**src/rtl/pipe_pkg.sv**
```systemverilog
// Shared pipeline definitions for the front end of the core.
//   XLEN          : machine word width
//   NOP           : canonical no-op encoding (addi x0, x0, 0)
//   fetch_entry_t : one buffered fetch slot {valid, instruction, pc}
//   nop_fill      : substitutes NOP for the word of an empty slot
package pipe_pkg;

  localparam int XLEN = 32;
  localparam logic [XLEN-1:0] NOP = 32'h00000013;

  typedef struct packed {
    logic            valid;
    logic [XLEN-1:0] instruction;
    logic [XLEN-1:0] pc;
  } fetch_entry_t;

  function automatic logic [XLEN-1:0] nop_fill(input logic vld, input logic [XLEN-1:0] word);
    return vld ? word : NOP;
  endfunction

endpackage

```
**src/rtl/pipe_skid_buf.sv**
```systemverilog
// Generic two-entry valid/ready skid buffer (main + skid).
// Ports:
//   clk, rst_n          : clock, asynchronous active-low reset
//   clr                 : synchronous discard of both entries and of any
//                         same-cycle input; wins over every other update
//   in_valid/in_ready   : upstream handshake; in_ready is a register equal
//                         to NOT skid-valid
//   in_data             : upstream payload
//   out_valid/out_ready : downstream handshake; out_valid is main-valid
//   out_data            : payload held in main
//   occupancy           : main-valid + skid-valid
module pipe_skid_buf
  import pipe_pkg::*;
#(
  parameter int DATA_W = 2 * XLEN
) (
  input  logic              clk,
  input  logic              rst_n,
  input  logic              clr,
  input  logic              in_valid,
  output logic              in_ready,
  input  logic [DATA_W-1:0] in_data,
  output logic              out_valid,
  input  logic              out_ready,
  output logic [DATA_W-1:0] out_data,
  output logic [1:0]        occupancy
);

  logic              main_vld;
  logic              skid_vld;
  logic              rdy;
  logic [DATA_W-1:0] main_data;
  logic [DATA_W-1:0] skid_data;

  logic in_xfer;
  logic out_xfer;
  logic main_vld_n;
  logic skid_vld_n;
  logic main_load_in;
  logic main_load_skid;
  logic skid_load;

  // Next-state decision. A skid entry can only exist while main is full, so
  // the cases below are exhaustive for reachable states.
  always_comb begin
    in_xfer        = in_valid & rdy;
    out_xfer       = main_vld & out_ready;
    main_vld_n     = main_vld;
    skid_vld_n     = skid_vld;
    main_load_in   = 1'b0;
    main_load_skid = 1'b0;
    skid_load      = 1'b0;
    if (clr) begin
      main_vld_n = 1'b0;
      skid_vld_n = 1'b0;
    end else if (out_xfer) begin
      if (skid_vld) begin
        // in_ready is low here, so no input competes with the move
        main_load_skid = 1'b1;
        skid_vld_n     = 1'b0;
      end else if (in_xfer) begin
        main_load_in = 1'b1;
      end else begin
        main_vld_n = 1'b0;
      end
    end else if (in_xfer) begin
      if (!main_vld) begin
        main_load_in = 1'b1;
        main_vld_n   = 1'b1;
      end else begin
        skid_load  = 1'b1;
        skid_vld_n = 1'b1;
      end
    end
  end

  // Control state: valid bits and the registered ready
  always_ff @(posedge clk or negedge rst_n) begin
    if (!rst_n) begin
      main_vld <= 1'b0;
      skid_vld <= 1'b0;
      rdy      <= 1'b1;
    end else begin
      main_vld <= main_vld_n;
      skid_vld <= skid_vld_n;
      rdy      <= ~skid_vld_n;
    end
  end

  // Payload registers carry no reset; their contents are qualified by the
  // valid bits above.
  always_ff @(posedge clk) begin
    if (main_load_skid) begin
      main_data <= skid_data;
    end else if (main_load_in) begin
      main_data <= in_data;
    end
    if (skid_load) begin
      skid_data <= in_data;
    end
  end

  assign in_ready  = rdy;
  assign out_valid = main_vld;
  assign out_data  = main_data;
  assign occupancy = {1'b0, main_vld} + {1'b0, skid_vld};

endmodule

```
**src/rtl/fetch_pipe.sv**
```systemverilog
// Fetch-to-decode pipeline register with a one-entry skid.
// Ports:
//   clk, rst_n                 : clock, asynchronous active-low reset
//   flush                      : taken branch/jump; drops buffered and
//                                incoming instructions at the next edge
//   in_valid, in_ready         : handshake with the fetch stage
//   instruction_in, pc_in      : fetched word and its address
//   out_valid, out_ready       : handshake with decode (out_ready drops on
//                                a load-use stall)
//   instruction_out, pc_out    : head instruction; NOP / 0 when empty
//   occupancy                  : buffered entries, 0..2
//   stall_count                : only with FETCH_PIPE_PERF_EN defined; counts
//                                cycles with out_valid high and out_ready low,
//                                cleared only by reset, wraps modulo 2^32
module fetch_pipe
  import pipe_pkg::*;
(
  input  logic            clk,
  input  logic            rst_n,
  input  logic            flush,
  input  logic            in_valid,
  output logic            in_ready,
  input  logic [XLEN-1:0] instruction_in,
  input  logic [XLEN-1:0] pc_in,
  output logic            out_valid,
  input  logic            out_ready,
  output logic [XLEN-1:0] instruction_out,
  output logic [XLEN-1:0] pc_out,
  output logic [1:0]      occupancy
`ifdef FETCH_PIPE_PERF_EN
  ,
  output logic [31:0]     stall_count
`endif
);

  localparam int DATA_W = 2 * XLEN;

  logic              buf_valid;
  logic [DATA_W-1:0] buf_data;
  fetch_entry_t      head;

  // Flush feeds the buffer's clear, which outranks input, drain and move,
  // so a same-cycle input transfer is discarded as well.
  pipe_skid_buf #(
    .DATA_W(DATA_W)
  ) u_buf (
    .clk      (clk),
    .rst_n    (rst_n),
    .clr      (flush),
    .in_valid (in_valid),
    .in_ready (in_ready),
    .in_data  ({instruction_in, pc_in}),
    .out_valid(buf_valid),
    .out_ready(out_ready),
    .out_data (buf_data),
    .occupancy(occupancy)
  );

  always_comb begin
    head.valid       = buf_valid;
    head.instruction = buf_data[DATA_W-1:XLEN];
    head.pc          = buf_data[XLEN-1:0];
  end

  // An empty head presents a harmless NOP at address 0 to decode
  assign out_valid       = head.valid;
  assign instruction_out = nop_fill(head.valid, head.instruction);
  assign pc_out          = head.valid ? head.pc : '0;

`ifdef FETCH_PIPE_PERF_EN
  always_ff @(posedge clk or negedge rst_n) begin
    if (!rst_n) begin
      stall_count <= '0;
    end else if (head.valid && !out_ready) begin
      stall_count <= stall_count + 32'd1;
    end
  end
`endif

endmodule

```
**config.mk**
```make
export PLATFORM = asap7
export DESIGN_NAME = fetch_pipe
export DESIGN_NICKNAME = d
export VERILOG_FILES = /design/src/rtl/pipe_pkg.sv /design/src/rtl/pipe_skid_buf.sv /design/src/rtl/fetch_pipe.sv
export SDC_FILE = /design/constraint.sdc
export NUM_CORES = 1
export LEC_CHECK = 0
export BUFFER_PORTS_ARGS = -buffer_cell BUFx2_ASAP7_75t_R
export CAP_MARGIN = 10
export CORE_MARGIN = 1.2
export CORE_UTILIZATION = 50
export CORNER = BC
export DETAILED_ROUTE_END_ITERATION = 16
export GPL_ROUTABILITY_DRIVEN = 1
export PLACE_DENSITY = 0.8
export SLEW_MARGIN = 30
export SYNTH_ARGS = -nofsm -noshare
export SYNTH_HDL_FRONTEND = slang
export SYNTH_SLANG_ARGS = --single-unit
```
**constraint.sdc**
```tcl
# times in ps, capacitances in fF
create_clock -name clk -period 170 [get_ports clk]
set_clock_uncertainty 10 [all_clocks]
set_input_delay 17 -clock clk [delete_from_list [all_inputs] [get_ports clk]]
set_output_delay 17 -clock clk [all_outputs]
set_load 5 [all_outputs]
```
==> metrics.md, run 1 <==
| Metric | Value |
|---|---|
| Clock root cell | BUFx4 |
| Worst Path Required | 143 ps |
| Die Y | 16.1 um |
| Syn-to-layout area delta | 55.5% |
| Yosys reg bits | 131 |
| DP Area | 105 um^2 |
| Pwr/cell area | 30300 mW/mm^2 |
| Wirelength per Cell | 2.16 um |
| Worst-path clk slew | 13 ps |
| Slew headroom | 0.753 |
| Post-synthesis async set-or-reset flop share | 0.0229 |
| Crit path launch type | flip-flop |
| Fill cells | 657 |
| Reg area | 38.5 um^2 |
| Max Slew Vio Count | 0 |
| Fin crit share | 1.29 |
| PortBufs | 136 |
| H-tree depth | 4 |
| DR vias/cell | 6.77 |
| Leak Pwr | 0.0977 uW |
| Post-route cell area | 145 um^2 |
| Residual DRC | 0 |
| Adder-cell share of the synthesized area | 0 |
| Crit path DAT | 193 ps |
| Length of routed wiring on M2 | 883 um |
| Failing checks | negative setup slack |
| GPL Wtd Cong | 0.552 |
| Iteration-0 DRC count of the detailed router | 145 |
| Ratio of cells with drive above 1 in the final layout | 0.562 |
| Core ar. | 184 um^2 |
| I/O pin total | 137 |
| Max IR drop VDD | 10400 uV |
| Detailed-route via count | 8753 |
| Status | complete, but fails checks |
| Largest family of logic cells by synthesized area | compound AO/OA/AOI/OAI gates |
| Area of the multi-input gates | 49.1 um^2 |
| Worst-skew pair later-pin latency | 63 ps |
| Row count | 50 |
| Final setup TNS | -6618 ps |
| First-pass GRT wire length | 3960 um |
| CTS tree | built |
| Simple-Gate Fraction of Synth Area | 0.201 |
| CP Max Fanout | 13 |
| # diodes | 0 |
| Global route overflow | 0 |
| M3 WL | 1500 um |
| Netlist Area Pre-Place | 93.3 um^2 |
| M4 wire length | 300 um |
| Die ar. | 258 um^2 |
| Register area share after synthesis | 0.412 |
| Setup ws final | -49.5 ps |
| DP Wirelength | 1330 um |
| Least-Margin Pin Slew | 79.2 ps |
| CP Class | flip-flop to output pin |
| Fmax | 4.56 GHz |
| Placed cells | 953 |
| Crit. End Element | output pin |
| Final setup fails | 196 |
| Synth unique cells | 24 |
| Initial Utilization | 0.508 |
| RSZ-0062 raised after global routing | true |
| # nets final | 1248 |
| Post-route ant nets | 0 |
| Hold Path Class | primary input to flip-flop |
| Synthesized netlist cell count | 738 |
| Total wire length | 2790 um |
| Clock sinks | 131 |
| Max Cap Viol | 0 |
| Ys flop type | DFFHQNx1 |
| Post-synthesis compound-gate area fraction | 0.276 |
| Ys Warns | 1 |
| Largest net degree at the start of global routing | 66 |
| Clk buf depth | 2 |
| Final hold vios | 0 |
| XOR/XNOR Fraction of Synth Area | 0.00172 |
| Num CTS Buffers | 17 |
| Vias in the first global route | 8053 |
| Post-layout min period | 220 ps |
| Post-route insts no fill | 1292 |
| Util after Layout | 0.789 |
| GR Util All Layers | 0.118 |
| Die X-Extent | 16.1 um |
| DR pass1 iterations | 4 |
| Avg Synthesized Cell Area | 0.126 um^2 |
-- per-stage QoR --
| stage | power, uW | hold slack [ps] | setup slack (ps) |
|---|---|---|---|
| after global placement | 2720 | 2.64 | -13.9 |
| after detailed placement | 2730 | 2.75 | -15.3 |
| after global routing | 4480 | 2.05 | -57.2 |
| final | 4390 | 5.11 | -49.5 |
| after CTS | 4260 | -18.8 | -46.8 |
| after floorplan | 2560 | -18.8 | -9.33 |
-- critical path, stage by stage (launching register included) --
cell	delay, ps
DFFASRHQNx1	51
BUFx3	25
BUFx12f	20
NOR2x1	9
BUFx2	21
-- sequential cells by signal (all words and copies together), names as in the netlist --
signal           flops
u_buf.out_valid      1
u_buf.skid_vld       1
u_buf.in_ready       1
u_buf.skid_data     64
u_buf.out_data      64
-- what timing repair did --
action | 4_1_cts | 5_1_grt
setup endpoints to repair | 196 | 196
hold endpoints to repair | 134 | 65
pin swaps | 14 | 14
gates resized for setup | 211 | 59
hold buffers | 204 | 64
setup buffers | 5 | 10
cloned | 22 | 5
-- power by group --
part           total, uW  internal [uW]  leakage (uW)  switching [uW]
logic               1240            713        0.0736             526
clock network       1280            788       0.00479             493
registers           1870           1600        0.0193             272
-- cells by family after synthesis --
kind of cell,Yosys count
compound gates,261
simple gates,203
buf+inv,141
flops,131
xor+xnor,1
other cells,1
-- cells in the final DEF, fill, tap and decap left out, types with 16 or more instances in the layout --
cell / netlist / layout
OA21x2: 66 / 66
INVx1: 70 / 69
AOI21x1: 62 / 62
BUFx3: 20 / 57
BUFx6f: 1 / 40
BUFx12f: 7 / 34
NOR2x1: 126 / 55
BUFx10: 0 / 16
NOR2x2: 0 / 71
BUFx2: 36 / 357
DFFHQNx1: 128 / 128
AO21x1: 129 / 129
AND4x1: 65 / 64
-- Yosys cell counts, types with 3 or more instances --
master         n  area, um^2
BUFx12f        7        1.84
NOR2x1       126        11.0
BUFx2         36        2.62
DFFASRHQNx1    3        1.14
INVx1         70        3.06
DFFHQNx1     128        37.3
BUFx4f         5       0.583
NAND2x1        6       0.525
AO21x1       129        11.3
OA21x2        66        6.74
AND4x1        65        6.63
AOI21x1       62        7.23
BUFx3         20        1.75
OR2x2          3       0.262
-- final timing paths --
| kind | slack (ps) | end | depth (start not counted) | start |
|---|---|---|---|---|
| worst max-delay path | -50 | pc_out[23] | 4 | u_buf.out_valid$_DFFE_PN0P_ |
| min in group asynchronous | 10 | u_buf.skid_vld$_DFF_PN0_ | 7 | rst_n |
| worst max register to register | -41 | u_buf.out_data[8]$_DFFE_PP_ | 7 | u_buf.out_valid$_DFFE_PN0P_ |
| worst min register to register | 36 | u_buf.out_data[2]$_DFFE_PP_ | 2 | u_buf.out_data[2]$_DFFE_PP_ |
| worst min-delay path | 5 | u_buf.skid_data[12]$_DFFE_PP_ | 6 | pc_in[12] |
| max in group asynchronous | 118 | u_buf.in_ready$_DFF_PN1_ | 7 | rst_n |
-- routing by layer --
layer / part of all wire / vias to the layer above / track usage
M4: 0.11 / 123 / 0.0318
M5: 0.037 / 0 / 0.0320
M1: - / 3359 / -
M6: 0 / 0 / 0
M2: 0.32 / 4603 / 0.243
M3: 0.54 / 668 / 0.261
M7: 0 / - / 0
-- area by class of cell --
type                    count  share of cell area
tie cells                   3            0.000905
repair buffers            488               0.317
inverters                  72              0.0221
flip-flops and latches    131               0.265
multi-input cells         466               0.339
clock inverters             6             0.00322
well taps                 100              0.0201
clock buffers              26              0.0331
No activity file was read; power rests on OpenSTA's default activity.
==> inputs of run 2 (changes only) <==
- ABC_AREA: not set -> 1
- CAP_MARGIN: 10 -> not set
- PLACE_DENSITY: 0.8 -> 0.79
- SKIP_CTS_REPAIR_TIMING: not set -> 1
==> run 2 against run 1 <==
  * The run ends with negative hold slack, negative setup slack unresolved
  * Hold slack lost 17 ps
  * Clock power increased by 26%
  * Sequential share of layout area down 5.1 points
  * Flip-flop and latch count did not move
==> metrics.md, run 2 <==
| Metric | Value |
|---|---|
| Reg area | 38.5 um^2 (unchanged) |
| DP Wirelength | 1640 um (+23%) |
| Largest net degree at the start of global routing | 45 (-32%) |
| Num CTS Buffers | 17 (unchanged) |
| Max Slew Vio Count | 0 (unchanged) |
| Die ar. | 311 um^2 (+20%) |
| Residual DRC | 0 (unchanged) |
| RSZ-0062 raised after global routing | true |
| Avg Synthesized Cell Area | 0.124 um^2 (-2.1%) |
| GR Util All Layers | 0.0904 (-0.0274) |
| Ys flop type | DFFHQNx1 |
| Area of the multi-input gates | 71.7 um^2 (+46%) |
| Setup ws final | -66.7 ps (-17.2 ps) |
| Yosys reg bits | 131 (unchanged) |
| DR pass1 iterations | 4 (unchanged) |
| Yosys top cell area share | 0.322 (-0.0780) |
| Vias in the first global route | 7493 (-7.0%) |
| Hold Path Class | primary input to flip-flop |
| Row count | 55 (+10%) |
| Crit path DAT | 210 ps (+17 ps) |
| Crit. End Element | output pin |
| CP Max Fanout | 8 (-5) |
| Final hold vios | 8 (+8) |
| Core ar. | 225 um^2 (+23%) |
| First-pass GRT wire length | 3600 um (-9.0%) |
| Die X-Extent | 17.6 um (+9.7%) |
| Total wire length | 3370 um (+21%) |
| CP Class | flip-flop to output pin |
| Global route overflow | 0 (unchanged) |
| Wirelength per Cell | 2.21 um (+2.4%) |
| Die Y | 17.6 um (+9.7%) |
| Fin crit share | 1.39 (+0.101) |
| Synth top area cells | DFFHQNx1 32%, NAND2x1 20%, NAND3x1 18% |
| Slew headroom | 0.782 (+0.0290) |
| Leak Pwr | 0.134 uW (+37%) |
| GPL Wtd Cong | 0.581 (+5.2%) |
| Placed cells | 1182 (+24%) |
| Commonest non-fill, non-tap cell in the layout | BUFx2 |
| Pwr/cell area | 30100 mW/mm^2 (-0.62%) |
| Ys Warns | 1 (unchanged) |
| Post-route ant nets | 0 (unchanged) |
| Most frequent cells in the layout | 327 x BUFx2, 204 x NAND2x1, 134 x INVx1 |
| Worst Path Required | 143 ps (about the same) |
| Least-Margin Pin Slew | 69.9 ps (-9.27 ps) |
| Synthesized netlist cell count | 936 (+27%) |
| Final setup TNS | -8380 ps (-1762 ps) |
| Fmax | 4.22 GHz (-7.3%) |
| Netlist Area Pre-Place | 116 um^2 (+24%) |
| Post-route insts no fill | 1526 (+18%) |
| Max Cap Viol | 0 (unchanged) |
| Syn-to-layout area delta | 55.3% |
| # nets final | 1472 (+18%) |
| Clock root cell | BUFx4 |
| PortBufs | 136 (unchanged) |
| Max IR drop VDD | 14900 uV (+43%) |
| DR vias/cell | 6.48 (-4.3%) |
| Post-layout min period | 237 ps (+17.2 ps) |
| Clock sinks | 131 (unchanged) |
| Post-synthesis async set-or-reset flop share | 0.0229 (unchanged) |
| Initial Utilization | 0.514 (+0.00636) |
| Clk buf depth | 2 (unchanged) |
| Ratio of cells with drive above 1 in the final layout | 0.518 (-0.0437) |
| Synth area leader | DFFHQNx1 |
| H-tree depth | 4 (unchanged) |
| Fill cells | 772 (+18%) |
| Iteration-0 DRC count of the detailed router | 190 (+31%) |
| Detailed-route via count | 9889 (+13%) |
| Final setup fails | 198 (+1.0%) |
| Synth unique cells | 21 (-13%) |
| Hold slack | -11.6 ps (-16.7 ps) |
| Synth cell count leaders | 266 x NAND2x1, 135 x INVx1, 129 x NAND3x1 |
| Crit path launch type | flip-flop |
| # diodes | 0 (unchanged) |
| Failing checks | negative hold slack, negative setup slack |
| Register area share after synthesis | 0.332 (-0.0803) |
| Worst-path clk slew | 11 ps (about the same) |
| Design Power | 5410 uW (+23%) |
| Status | complete, but fails checks |
| Pre-CTS setup slack | -26.6 ps (-11.2 ps) |
| Worst-skew pair later-pin latency | 63 ps (about the same) |
| CTS tree | built |
| I/O pin total | 137 (unchanged) |
| Most common cell in the netlist | NAND2x1 |
run 2: changes by cell type after synthesis, sizes merged, moves of 2 or more:
| cell | delta |
|---|---|
| OAI21 | +64 |
| NOR2 | -61 |
| NAND3 | +129 |
| AND4 | -65 |
| AOI21 | -60 |
| INV | +65 |
| OR2 | -3 |
| BUF | +2 |
| NAND2 | +260 |
| AO21 | -130 |
run 2: metrics by stage:
step	area, um^2	util
CTS	138	0.613
floorplan	119	-
finish	180	0.798
global placement	131	0.583
global route	180	0.798
detailed placement	131	0.583
run 2: worst max-delay path, stage by stage (launching register included):
cell and delay (ps):
DFFASRHQNx1 54, BUFx6f 26, BUFx6f 19, BUFx12f 14
NOR2x1 8, BUFx3 17
run 2: metal layers:
metal / routed length [um] / track usage / share of wire / vias to the layer above
M1: - / - / - / 3807
M2: 1080 / 0.204 / 0.32 / 5367
M3: 1900 / 0.178 / 0.56 / 595
M4: 283 / 0.0289 / 0.084 / 118
M5: 110 / 0.0301 / 0.033 / 2
M6: 0 / 0 / 0 / 0
M7: 0 / 0 / 0 / -
run 2: cells by family (layout without fill, tap and decap cells):
family	Yosys count	in the layout	synth area share
AOI/OAI and AO/OA	134	134	0.128
DFF	131	131	0.332
buffers and inverters	208	685	0.108
xor gates and xnor gates	1	1	0.00138
and+or+nand+nor	461	462	0.431
other	1	3	0.000378
run 2: final timing paths:
path | startpoint | end | slack [ps] | depth (start not counted)
worst max register to register | u_buf.out_valid$_DFFE_PN0P_ | u_buf.out_data[25]$_DFFE_PP_ | -44 | 10
max in group asynchronous | rst_n | u_buf.in_ready$_DFF_PN1_ | 117 | 7
worst min register to register | u_buf.skid_data[0]$_DFFE_PP_ | u_buf.skid_data[0]$_DFFE_PP_ | 35 | 2
worst max-delay path | u_buf.out_valid$_DFFE_PN0P_ | instruction_out[28] | -67 | 5
worst min-delay path | pc_in[0] | u_buf.skid_data[0]$_DFFE_PP_ | -12 | 4
min in group asynchronous | rst_n | u_buf.skid_vld$_DFF_PN0_ | 11 | 7
run 2: area by class of cell:
cell class,instances,area share
Tap cell,110,0.0178
Clock buffer,28,0.0351
Inverter,137,0.0340
Timing Repair Buffer,516,0.298
Sequential cell,131,0.214
Tie cell,3,0.000729
Clock inverter,4,0.00235
Multi-Input combinational cell,597,0.399
run 2: where the power goes:
part | internal, uW | switching, uW | total, uW
combinational | 946 | 901 | 1850
sequential | 1640 | 314 | 1950
clock | 1070 | 541 | 1610
